File: config.mk
export PLATFORM = asap7
export DESIGN_NAME = trp_sequencer_8
export DESIGN_NICKNAME = d
export VERILOG_FILES = /design/src/rtl/trp_sequencer_8.sv
export SDC_FILE = /design/constraint.sdc
export NUM_CORES = 1
export LEC_CHECK = 0
export BUFFER_PORTS_ARGS = -buffer_cell BUFx2_ASAP7_75t_R
export CAP_MARGIN = 20
export CORE_MARGIN = 1
export CORE_UTILIZATION = 40
export CORNER = BC
export CTS_BUF_LIST = BUFx4_ASAP7_75t_R BUFx8_ASAP7_75t_R
export DETAILED_ROUTE_END_ITERATION = 12
export GPL_TIMING_DRIVEN = 0
export SLEW_MARGIN = 30
export SYNTH_ARGS = -nofsm -noshare
export SYNTH_HDL_FRONTEND = slang
export SYNTH_SLANG_ARGS = --single-unit
File: constraint.sdc
# times in ps, capacitances in fF
create_clock -name clk -period 612 [get_ports clk]
set_clock_uncertainty 20 [all_clocks]
set_input_delay 91.8 -clock clk [delete_from_list [all_inputs] [get_ports clk]]
set_output_delay 91.8 -clock clk [all_outputs]
set_load 2 [all_outputs]
File: src/rtl/trp_sequencer_8.sv
// Command sequencer for an external trp unit: streams elements in, collects the
// expected number of results into a 2-entry FWFT FIFO and signals completion.
module trp_sequencer_8 #(
   parameter int WIDTH   = 8,
   parameter int MAXLEN  = 8,
   parameter int TIMEOUT = 255
) (
   input  logic             clk,
   input  logic             reset,
   input  logic             cmd_valid,
   output logic             cmd_ready,
   input  logic [1:0]       cmd_mode,
   input  logic [3:0]       cmd_len,
   input  logic             in_valid,
   output logic             in_ready,
   input  logic [WIDTH-1:0] in_data,
   output logic             trp_en,
   output logic [WIDTH-1:0] trp_a,
   output logic [1:0]       trp_mode,
   output logic             trp_read,
   input  logic             trp_busy,
   input  logic             trp_valid,
   input  logic [WIDTH-1:0] trp_out,
   output logic             res_valid,
   input  logic             res_ready,
   output logic [WIDTH-1:0] res_data,
   output logic             res_last,
   output logic             done,
   output logic             err
);
   localparam int TW = (TIMEOUT < 2) ? 1 : $clog2(TIMEOUT + 1);
   localparam logic [TW-1:0] TMO_LAST = TW'(TIMEOUT - 1);
   localparam logic [3:0]    MAX_LEN  = 4'(MAXLEN);

   typedef enum logic [1:0] {IDLE, FEED, COLLECT, FINISH} state_t;

   state_t                   state, state_nx;
   logic                     boot_q;
   logic [1:0]               mode_q;
   logic [3:0]               len_q, in_cnt, res_cnt, exp_cnt;
   logic [TW-1:0]            tmo_cnt;
   logic                     err_q;
   logic                     trp_en_q;
   logic [WIDTH-1:0]         trp_a_q;
   logic [1:0][WIDTH-1:0]    fifo_data;
   logic [1:0]               fifo_last;
   logic                     wr_ptr, rd_ptr;
   logic [1:0]               fifo_cnt;
   logic                     fifo_empty, fifo_full;
   logic                     len_ok, cmd_fire, in_fire, push, pop, push_last;

   assign fifo_empty = (fifo_cnt == 2'd0);
   assign fifo_full  = (fifo_cnt == 2'd2);
   assign len_ok     = (cmd_len != 4'd0) && (cmd_len <= MAX_LEN);
   assign exp_cnt    = (mode_q == 2'b11) ? len_q : 4'd1;
   assign push_last  = (res_cnt == exp_cnt - 4'd1);
   assign in_fire    = in_valid && in_ready;
   assign res_valid  = !fifo_empty && !reset;
   assign pop        = res_valid && res_ready;

   // Outputs are forced to their reset values while reset is held, not just after it.
   assign trp_en   = trp_en_q && !reset;
   assign trp_a    = reset ? '0 : trp_a_q;
   assign trp_mode = reset ? 2'b00 : mode_q;
   assign res_data = res_valid ? fifo_data[rd_ptr] : '0;
   assign res_last = res_valid && fifo_last[rd_ptr];

   always_comb begin
      state_nx  = state;
      cmd_ready = 1'b0;
      cmd_fire  = 1'b0;
      in_ready  = 1'b0;
      trp_read  = 1'b0;
      push      = 1'b0;
      done      = 1'b0;
      err       = 1'b0;
      if (!reset) begin
         case (state)
            IDLE: begin
               cmd_ready = !boot_q && !trp_busy && fifo_empty;
               cmd_fire  = cmd_valid && cmd_ready;
               if (cmd_fire) state_nx = len_ok ? FEED : FINISH;
            end
            FEED: begin
               in_ready = 1'b1;
               if (in_valid && (in_cnt == len_q - 4'd1)) state_nx = COLLECT;
            end
            COLLECT: begin
               if (trp_valid && !fifo_full) begin
                  push     = 1'b1;
                  trp_read = 1'b1;
                  if (push_last) state_nx = FINISH;
               end else if (tmo_cnt == TMO_LAST) begin
                  state_nx = FINISH;
               end
            end
            FINISH: begin
               if (fifo_empty) begin
                  done     = 1'b1;
                  err      = err_q;
                  state_nx = IDLE;
               end
            end
            default: state_nx = IDLE;
         endcase
      end
   end

   always_ff @(posedge clk) begin
      if (reset) begin
         state     <= IDLE;
         boot_q    <= 1'b1;
         mode_q    <= 2'b00;
         len_q     <= 4'd0;
         in_cnt    <= 4'd0;
         res_cnt   <= 4'd0;
         tmo_cnt   <= '0;
         err_q     <= 1'b0;
         trp_en_q  <= 1'b0;
         trp_a_q   <= '0;
         fifo_data <= '0;
         fifo_last <= 2'b00;
         wr_ptr    <= 1'b0;
         rd_ptr    <= 1'b0;
         fifo_cnt  <= 2'd0;
      end else begin
         state    <= state_nx;
         boot_q   <= 1'b0;
         trp_en_q <= in_fire;
         if (in_fire) begin
            trp_a_q <= in_data;
            in_cnt  <= in_cnt + 4'd1;
         end
         if (cmd_fire) begin
            mode_q  <= cmd_mode;
            len_q   <= cmd_len;
            in_cnt  <= 4'd0;
            res_cnt <= 4'd0;
            tmo_cnt <= '0;
            err_q   <= !len_ok;
         end
         if (state == COLLECT) begin
            if (push) begin
               res_cnt <= res_cnt + 4'd1;
               tmo_cnt <= '0;
            end else begin
               tmo_cnt <= tmo_cnt + 1'b1;
               if (state_nx == FINISH) err_q <= 1'b1;
            end
         end
         if (push) begin
            fifo_data[wr_ptr] <= trp_out;
            fifo_last[wr_ptr] <= push_last;
            wr_ptr            <= ~wr_ptr;
         end
         if (pop) rd_ptr <= ~rd_ptr;
         fifo_cnt <= fifo_cnt + {1'b0, push} - {1'b0, pop};
      end
   end
endmodule

==> flow_summary.yaml, run 1 <==
run_status:
  status: "complete, no violations"
logic_synthesis:
  ys_warn_count: 1
  synthTopCellsByArea: "DFFHQNx1 (36%), OAI21x1 (5.3%), OA21x2 (4.9%), AND2x2 (4.4%), NAND2x1 (4.2%)"
  ys_seq_area_frac: 0.361
  async_flop_share: 0
  syn_nets: 381
  syn_inst: 352
  yosys-top-cells-count: "DFFHQNx1 (57), INVx1 (35), AND2x2 (23)"
  ys_ff_latch: 57
  synth.distinct_cells: 40
  yosys.area.top_type_share: 0.361
  synth_area_um2: 46.0
  synth_top_cell_by_area: "DFFHQNx1"
  syn-mean-instance-area_um2: 0.131
  yosysMostFrequentCell: "DFFHQNx1"
  ys.flop_type: "DFFHQNx1"
drt:
  detail-route-antenna-nets: 0
  viasPerCell: 6.44
  vias: 3220
  dr.pass1.iters: 4
  wirelength_um: 878
  drcViolationCount: 0
  drtIter0Drc: 31
  avgRoutedWirePerCell_um: 1.76
global_route:
  grt_max_degree: 11
  grt_pass1_vias: 3150
  grt_overflow_total: 0
  grt_use_total: 0.0688
  grt_pass1_wl_mm: 1.45
clocking:
  clock_sinks: 57
  cts_max_level: 3
  clkTransAtPathRegs_ps: 15
  postCtsHoldBufs: 0
  cts_buffer_depth: 2
  cts_buffers: 9
  cts-root-buf: "BUFx4"
  cts_tree: "done"
  post_cts_resized: 0
  postCtsSetupBuffers: 0
  clk_latency_ps: 46
layout:
  nNetsFinal: 446
  antenna_cells: 0
  syn_to_final_growth_pct: 17.3
  drive_gt1_frac: 0.441
  stdcell_area_um2: 54.0
  final_util: 0.479
pwr:
  combPwrFrac: 0.103
  internal_power_w: 0.000219
  p_switching_w: 0.0000745
  swShare: 0.254
  powerDensity_mw_per_mm2: 5440
  peakVddDrop_v: 0.00219
  pwr-share-clk: 0.398
  leakage_nw: 36.3
  seq_power_share: 0.499
die:
  start_util: 0.409
  core_um2: 113
  fp.dieH_um: 12.7
  floorplan.die.width_um: 12.7
  row_count: 39
  boundaryPins: 55
  dieArea_um2: 162
placement:
  io_buffer_count: 54
  place_hpwl_um: 651
  place_congestion: 0.513
  place_area_um2: 52.2
  dp_slack_ps: 265
timing:
  min_period_ps: 346
  fin_hold_ws_ps: 25.9
  report.final.slew_viol_count: 0
  tns_ps: 0
  setup_violations: 0
  final_hold_viol_count: 0
  worst_slack_ps: 266
  rsz0062_at_grt: "no"
  tightest_slew_ps: 65.8
  slew_headroom: 0.795
  timing.final.crit_share: 0.565
  fmax_mhz: 2890
flow_run:
  maxCapViolations: 0
setup_path:
  cp_max_fo: 10
  cp-end-kind: "output port"
  path_cells: "BUFx2 -> BUFx3 -> INVx2 -> BUFx2 -> AND2x2 -> OA211x2 -> BUFx2"
  cpLargestDelayFamily: "buffers and inverters"
  cp_slowest_cell: "OA211x2"
  critPathKind: "in2out"
  startpoint_type: "input port"
  critPathBufInv: 5
  crit_arrival_ps: 234
  critPathMostFrequentCell: "BUFx2"
  worstPathRequired_ps: 500
  crit_path_max_incr_delay_ps: 30
hold_path:
  hold_path.class: "reg2reg"
[power by group through the flow]
stage | Sequential [W] | Clock, W | Combinational, W
after floorplan | 0.000151 | 0 | 0.0000221
after global routing | 0.000146 | 0.000123 | 0.0000316
after global placement | 0.000151 | 0 | 0.0000301
after detailed placement | 0.000151 | 0 | 0.0000302
after CTS | 0.000146 | 0.000119 | 0.0000303
final | 0.000146 | 0.000117 | 0.0000301
[cells by family after synthesis]
family | synth area share
compound gates | 0.243
xor+xnor | 0.0463
simple gates | 0.262
flops | 0.361
buf+inv | 0.0868
[metal layers]
layer | part of all wire | global-route usage | wire length (µm)
M2 | 0.43 | 0.159 | 376
M3 | 0.47 | 0.132 | 409
M4 | 0.068 | 0.0217 | 60
M5 | 0.036 | 0.0252 | 32
M6 | 0 | 0 | 0
M7 | 0 | 0 | 0
[cell usage in the layout, fill, tap and decap left out, types with 5 or more instances in the layout]
| master | synthesis | final |
|---|---|---|
| BUFx2 | 12 | 66 |
| DFFHQNx1 | 57 | 57 |
| INVx1 | 35 | 35 |
| AND2x2 | 23 | 23 |
| NAND2x1 | 22 | 22 |
| NOR2x1 | 22 | 22 |
| OA21x2 | 22 | 22 |
| OAI21x1 | 21 | 21 |
| OA211x2 | 13 | 13 |
| AO21x1 | 13 | 13 |
| OR3x1 | 12 | 12 |
| OR4x1 | 11 | 11 |
| AND3x1 | 10 | 10 |
| BUFx4 | 0 | 9 |
| BUFx6f | 7 | 7 |
| AOI21x1 | 7 | 7 |
| XNOR2x2 | 6 | 6 |
| AO22x1 | 6 | 6 |
| INVx2 | 4 | 5 |
| OR2x2 | 5 | 5 |
[worst paths after layout]
path	slack, ps	to	start	cells after the start
setup / recovery	266	res_last	reset	7
hold reg to reg	26	fifo_last[1]$_SDFFE_PP0P_	fifo_last[1]$_SDFFE_PP0P_	3
hold / removal	26	fifo_last[1]$_SDFFE_PP0P_	fifo_last[1]$_SDFFE_PP0P_	3
setup reg to reg	398	fifo_last[1]$_SDFFE_PP0P_	len_q[3]$_SDFFE_PP0P_	5
[worst register-to-register path, delay by kind of cell, from the launching register on]
kind | cells | stage delay [ps]
flops | 1 | 54
compound gates | 2 | 40
simple gates | 1 | 36
xor+xnor | 1 | 29
buf+inv | 1 | 25
[final cells by class]
cell class | count | area, µm²
clock inverters | 4 | 0.306
well taps | 78 | 2.27
clock buffers | 12 | 1.44
flip-flops and latches | 57 | 16.6
repair buffers | 54 | 3.94
plain buffers | 22 | 2.16
inverters | 40 | 1.84
fillers | 589 | 58.6
multi-input cells | 233 | 25.4
[per-stage QoR]
step	power (W)	std cells
after global placement	0.000181	484
after CTS	0.000295	500
after global routing	0.000301	500
after detailed placement	0.000182	484
after floorplan	0.000173	352
final	0.000293	500
[registers in the layout, summed over array words and instances (netlist names), 4 cells and up]
register   count
fifo_data     16
in_cnt         4
len_q          4
res_cnt        4
tmo_cnt        8
trp_a_q        8
No activity file was read; power rests on OpenSTA's default activity.
==> run 2: changes to the inputs <==
clock period = 320 ps   (was 612 ps; I/O delays follow)
==> run 2 against run 1 <==
Count of clock-buffer cells in the layout did not move. Critical path type is now reg2out. Global-route usage rose by 0.10 points. Worst setup slack got worse by 220 ps. Largest power group unchanged. Clock power rose by 91%. Die area did not move. Total power rose by 93%. Routed wire length rose by 1.3%. Via count rose by 1.1%. Sequential power rose by 92%.
==> flow_summary.yaml, run 2 (synthesized netlist as in run 1, its figures left out) <==
layout:
  nNetsFinal: 470
  largest_register_ffs: 16
  final_cells: 524
  most-common-layout-cells: "BUFx2 (90), DFFHQNx1 (57), INVx1 (35)"
  fillers: 595
  multi_input_area_um2: 25.4
  final_common_cell: "BUFx2"
  biggestRegsByFlops: "fifo_data (16), tmo_cnt (8), trp_a_q (8)"
  top_register: "fifo_data"
  antenna_cells: 0
  drive_gt1_frac: 0.471
  syn_to_final_growth_pct: 21.1
  ff_latch_area_um2: 16.6
placement:
  io_buffer_count: 54
  dp_slack_ps: 60.7
  place_hpwl_um: 651
  place_congestion: 0.513
  place_inst: 484
timing:
  rsz0062_at_grt: "no"
  min_period_ps: 273
  final_hold_viol_count: 0
  setup_violations: 0
  tightest_slew_ps: 65.4
  report.final.slew_viol_count: 0
  worst_slack_ps: 46.7
  timing.final.crit_share: 0.854
  tns_ps: 0
  fmax_mhz: 3660
  slew_headroom: 0.796
clocking:
  cts_tree: "done"
  cts_max_level: 3
  clock_sinks: 57
  cts-root-buf: "BUFx4"
  cts_buffer_depth: 2
  clk_latency_ps: 45
  clkTransAtPathRegs_ps: 16
  cts_buffers: 9
setup_path:
  critPathKind: "reg2out"
  cp-end-kind: "output port"
  reg2reg_setup_slack_ps: 106
  crit_arrival_ps: 205
  cp_max_fo: 6
  worstPathRequired_ps: 252
  startpoint_type: "flip-flop"
global_route:
  grt_use_total: 0.0698
  grt_pass1_wl_mm: 1.48
  grt_overflow_total: 0
  grt_pass1_vias: 3279
  grt_max_degree: 11
drt:
  avgRoutedWirePerCell_um: 1.70
  viasPerCell: 6.21
  detail-route-antenna-nets: 0
  wirelength_um: 889
  dr.pass1.iters: 3
  drcViolationCount: 0
  drtIter0Drc: 42
  vias: 3255
die:
  core_um2: 113
  dieArea_um2: 162
  start_util: 0.409
  floorplan.die.width_um: 12.7
  boundaryPins: 55
  row_count: 39
  fp.dieH_um: 12.7
hold_path:
  hold_path.class: "in2reg"
pwr:
  fin_total_pwr_w: 0.000568
  powerDensity_mw_per_mm2: 10200
  leakage_nw: 37.4
  peakVddDrop_v: 0.00420
run_status:
  status: "complete, no violations"
flow_run:
  maxCapViolations: 0
[run 2: changes by cell type in the layout (fill, tap and decap cells not counted)]
cell | before | now
BUFx2 | 66 | 90
[run 2: routing by layer]
metal / global-route usage / up-vias / routed length (µm)
M5: 0.0247 / 0 / 28
M1: - / 1379 / -
M3: 0.136 / 123 / 422
M6: 0 / 0 / 0
M2: 0.159 / 1712 / 385
M7: 0 / - / 0
M4: 0.0227 / 41 / 54
[run 2: area by class of cell]
cell class | count | area share
timing repair buffer | 78 | 0.102
tap | 78 | 0.0408
buffer | 22 | 0.0387
clock inverter | 4 | 0.00549
inverter | 40 | 0.0330
multi-input combinational | 233 | 0.456
sequential | 57 | 0.298
clock buffer | 12 | 0.0259
[run 2: final timing paths]
kind                                  start                   endpoint  depth (start not counted)
setup reg to reg      len_q[3]$_SDFFE_PP0P_  fifo_last[1]$_SDFFE_PP0P_                          5
hold / removal                   in_data[0]    trp_a_q[0]$_SDFFE_PP0P_                          3
hold reg to reg   fifo_last[1]$_SDFFE_PP0P_  fifo_last[1]$_SDFFE_PP0P_                          3
setup / recovery     fifo_cnt[1]$_SDFF_PP0_                        err                          5
[run 2: where the power goes]
part	switching, W	internal [W]	leakage, nW	total, W
logic	0.0000317	0.0000323	26.6	0.0000640
clock network	0.000108	0.000115	1.35	0.000224
registers	0.00000425	0.000276	9.38	0.000280
[run 2: critical path, cell delays in order, from the launching register on]
cell and delay (ps):
DFFHQNx1 54, NAND2x1 24, OR2x4 31, OR3x1 25, NOR2x1 8, BUFx2 16
[run 2: stage by stage]
| step | hold slack, ps | area, µm² | utilization |
|---|---|---|---|
| final | 5.38 | 55.7 | 0.495 |
| after floorplan | 18.8 | 46.0 | - |
| after CTS | 4.66 | 55.7 | 0.495 |
| after global routing | 3.68 | 55.7 | 0.495 |
| after global placement | 24.9 | 52.2 | 0.464 |
| after detailed placement | 25.4 | 52.2 | 0.464 |
[run 2: what timing repair did]
item                                   CTS  global route
hold buffers                            24             0
endpoints found under the hold margin   31             0
setup buffers                            0             0
setup endpoints to repair                0             0
gates resized for setup                  0             0
==> run 3: changes to the inputs <==
CORE_ASPECT_RATIO = 1.75   (was unset)
==> run 3 against run 2 <==
Worst hold slack better by 1.6 ps. Core utilization up 0.26 points. Total power down 4.5%. Final cell count up 4.6%. Count of clock-buffer cells in the layout down 1. Critical path type unchanged. Highest routed layer unchanged.
==> flow_summary.yaml, run 3 (synthesized netlist as in run 1, its figures left out) <==
run_status:
  status: "complete, no violations"
global_route:
  grt_use_total: 0.0738
  grt_pass1_wl_mm: 1.51
  grt_pass1_vias: 3317
  grt_max_degree: 11
  grt_overflow_total: 0
die:
  fp.dieH_um: 16.2
  core_um2: 113
  boundaryPins: 55
  dieArea_um2: 164
  floorplan.die.width_um: 10.1
  row_count: 52
  start_util: 0.407
placement:
  io_buffer_count: 54
  place_congestion: 0.538
  dp_slack_ps: 60.8
  place_hpwl_um: 734
  place_area_um2: 53.0
  place_inst: 510
drt:
  wirelength_um: 936
  vias: 3256
  avgRoutedWirePerCell_um: 1.71
  dr_wl_m4_um: 62
  dr.max_layer_used: "M5"
  wl_m3_um: 518
  detail-route-antenna-nets: 0
  drcViolationCount: 0
  viasPerCell: 5.94
  dr.pass1.iters: 2
  drtIter0Drc: 44
  m2_length_um: 334
pwr:
  p_switching_w: 0.000135
  swShare: 0.249
  peakVddDrop_v: 0.00224
  leakage_nw: 37.1
  combPwrFrac: 0.118
  pwr-share-clk: 0.364
  powerDensity_mw_per_mm2: 9640
  internal_power_w: 0.000407
  seq_power_share: 0.517
hold_path:
  hold_path.class: "in2reg"
setup_path:
  crit_arrival_ps: 207
  cp-end-kind: "output port"
  cp_max_fo: 6
  critPathKind: "reg2out"
  worstPathRequired_ps: 252
  startpoint_type: "flip-flop"
layout:
  stdcell_area_um2: 56.2
  largest_register_ffs: 16
  fillers: 610
  antenna_cells: 0
  biggestRegsByFlops: "fifo_data (16), tmo_cnt (8), trp_a_q (8)"
  syn_to_final_growth_pct: 22.1
  final_cells: 548
  top_register: "fifo_data"
  final_common_cell: "BUFx2"
  drive_gt1_frac: 0.468
  nNetsFinal: 470
  most-common-layout-cells: "BUFx2 (90), DFFHQNx1 (57), INVx1 (35)"
clocking:
  clkTransAtPathRegs_ps: 15
  cts_max_level: 3
  cts_tree: "done"
  cts-root-buf: "BUFx4"
  cts_buffer_depth: 2
  clk_latency_ps: 45
  cts_buffers: 9
  clock_sinks: 57
  postCtsSetupBuffers: 0
flow_run:
  maxCapViolations: 0
timing:
  final_hold_viol_count: 0
  report.final.slew_viol_count: 0
  timing.final.crit_share: 0.861
  setup_violations: 0
  fmax_mhz: 3630
  slew_headroom: 0.813
  worst_slack_ps: 44.6
  min_period_ps: 275
  rsz0062_at_grt: "no"
  fin_hold_ws_ps: 6.98
  tns_ps: 0
  tightest_slew_ps: 59.8
## run 3: cell count changes in the layout (fill, tap and decap cells not counted)
cell / change
INVx5: -1
BUFx8: -1
## run 3: final cells by class
cell class	instances	area [µm²]	area share
Buffer	22	2.16	0.0384
Clock buffer	11	1.27	0.0226
Clock inverter	3	0.204	0.00363
Inverter	40	1.84	0.0327
Multi-Input combinational cell	233	25.4	0.452
Sequential cell	57	16.6	0.296
Tap cell	104	3.03	0.0540
Timing Repair Buffer	78	5.69	0.101
## run 3: stage by stage
| stage | util | total power [W] |
|---|---|---|
| after global placement | 0.469 | 0.000347 |
| after CTS | 0.498 | 0.000546 |
| final | 0.498 | 0.000542 |
| after floorplan | - | 0.000331 |
| after global routing | 0.498 | 0.000556 |
| after detailed placement | 0.469 | 0.000348 |
## run 3: worst max-delay path: stages, from the launching register on
cell and delay [ps]:
DFFHQNx1 55, NAND2x1 25, OR2x4 31, OR3x1 25, NOR2x1 8, BUFx2 16
## run 3: final timing paths
path | cells after the start | to | slack [ps] | startpoint
worst min register to register | 3 | fifo_last[1]$_SDFFE_PP0P_ | 25 | fifo_last[1]$_SDFFE_PP0P_
worst min-delay path | 3 | boot_q$_DFF_P_ | 7 | reset
worst max-delay path | 5 | err | 45 | fifo_cnt[1]$_SDFF_PP0_
worst max register to register | 6 | fifo_data[12]$_SDFFE_PP0P_ | 104 | fifo_cnt[0]$_SDFF_PP0_
## run 3: what timing repair did
action,4_1_cts,5_1_grt
resized for setup,0,0
hold endpoints to repair,31,0
hold buffers,24,0
## run 3: layer usage
metal,GRT usage,vias to the layer above
M1,-,1378
M2,0.133,1740
M3,0.169,117
M4,0.0301,21
M5,0.0223,0
M6,0,0
M7,0,-
## run 3: power by group through the flow
stage | registers [W] | logic, W | clock network [W]
2_1_floorplan | 0.000289 | 0.0000423 | 0
3_3_place_gp | 0.000289 | 0.0000577 | 0
3_5_place_dp | 0.000290 | 0.0000581 | 0
4_1_cts | 0.000280 | 0.0000646 | 0.000201
5_1_grt | 0.000280 | 0.0000672 | 0.000209
6_report | 0.000280 | 0.0000641 | 0.000198
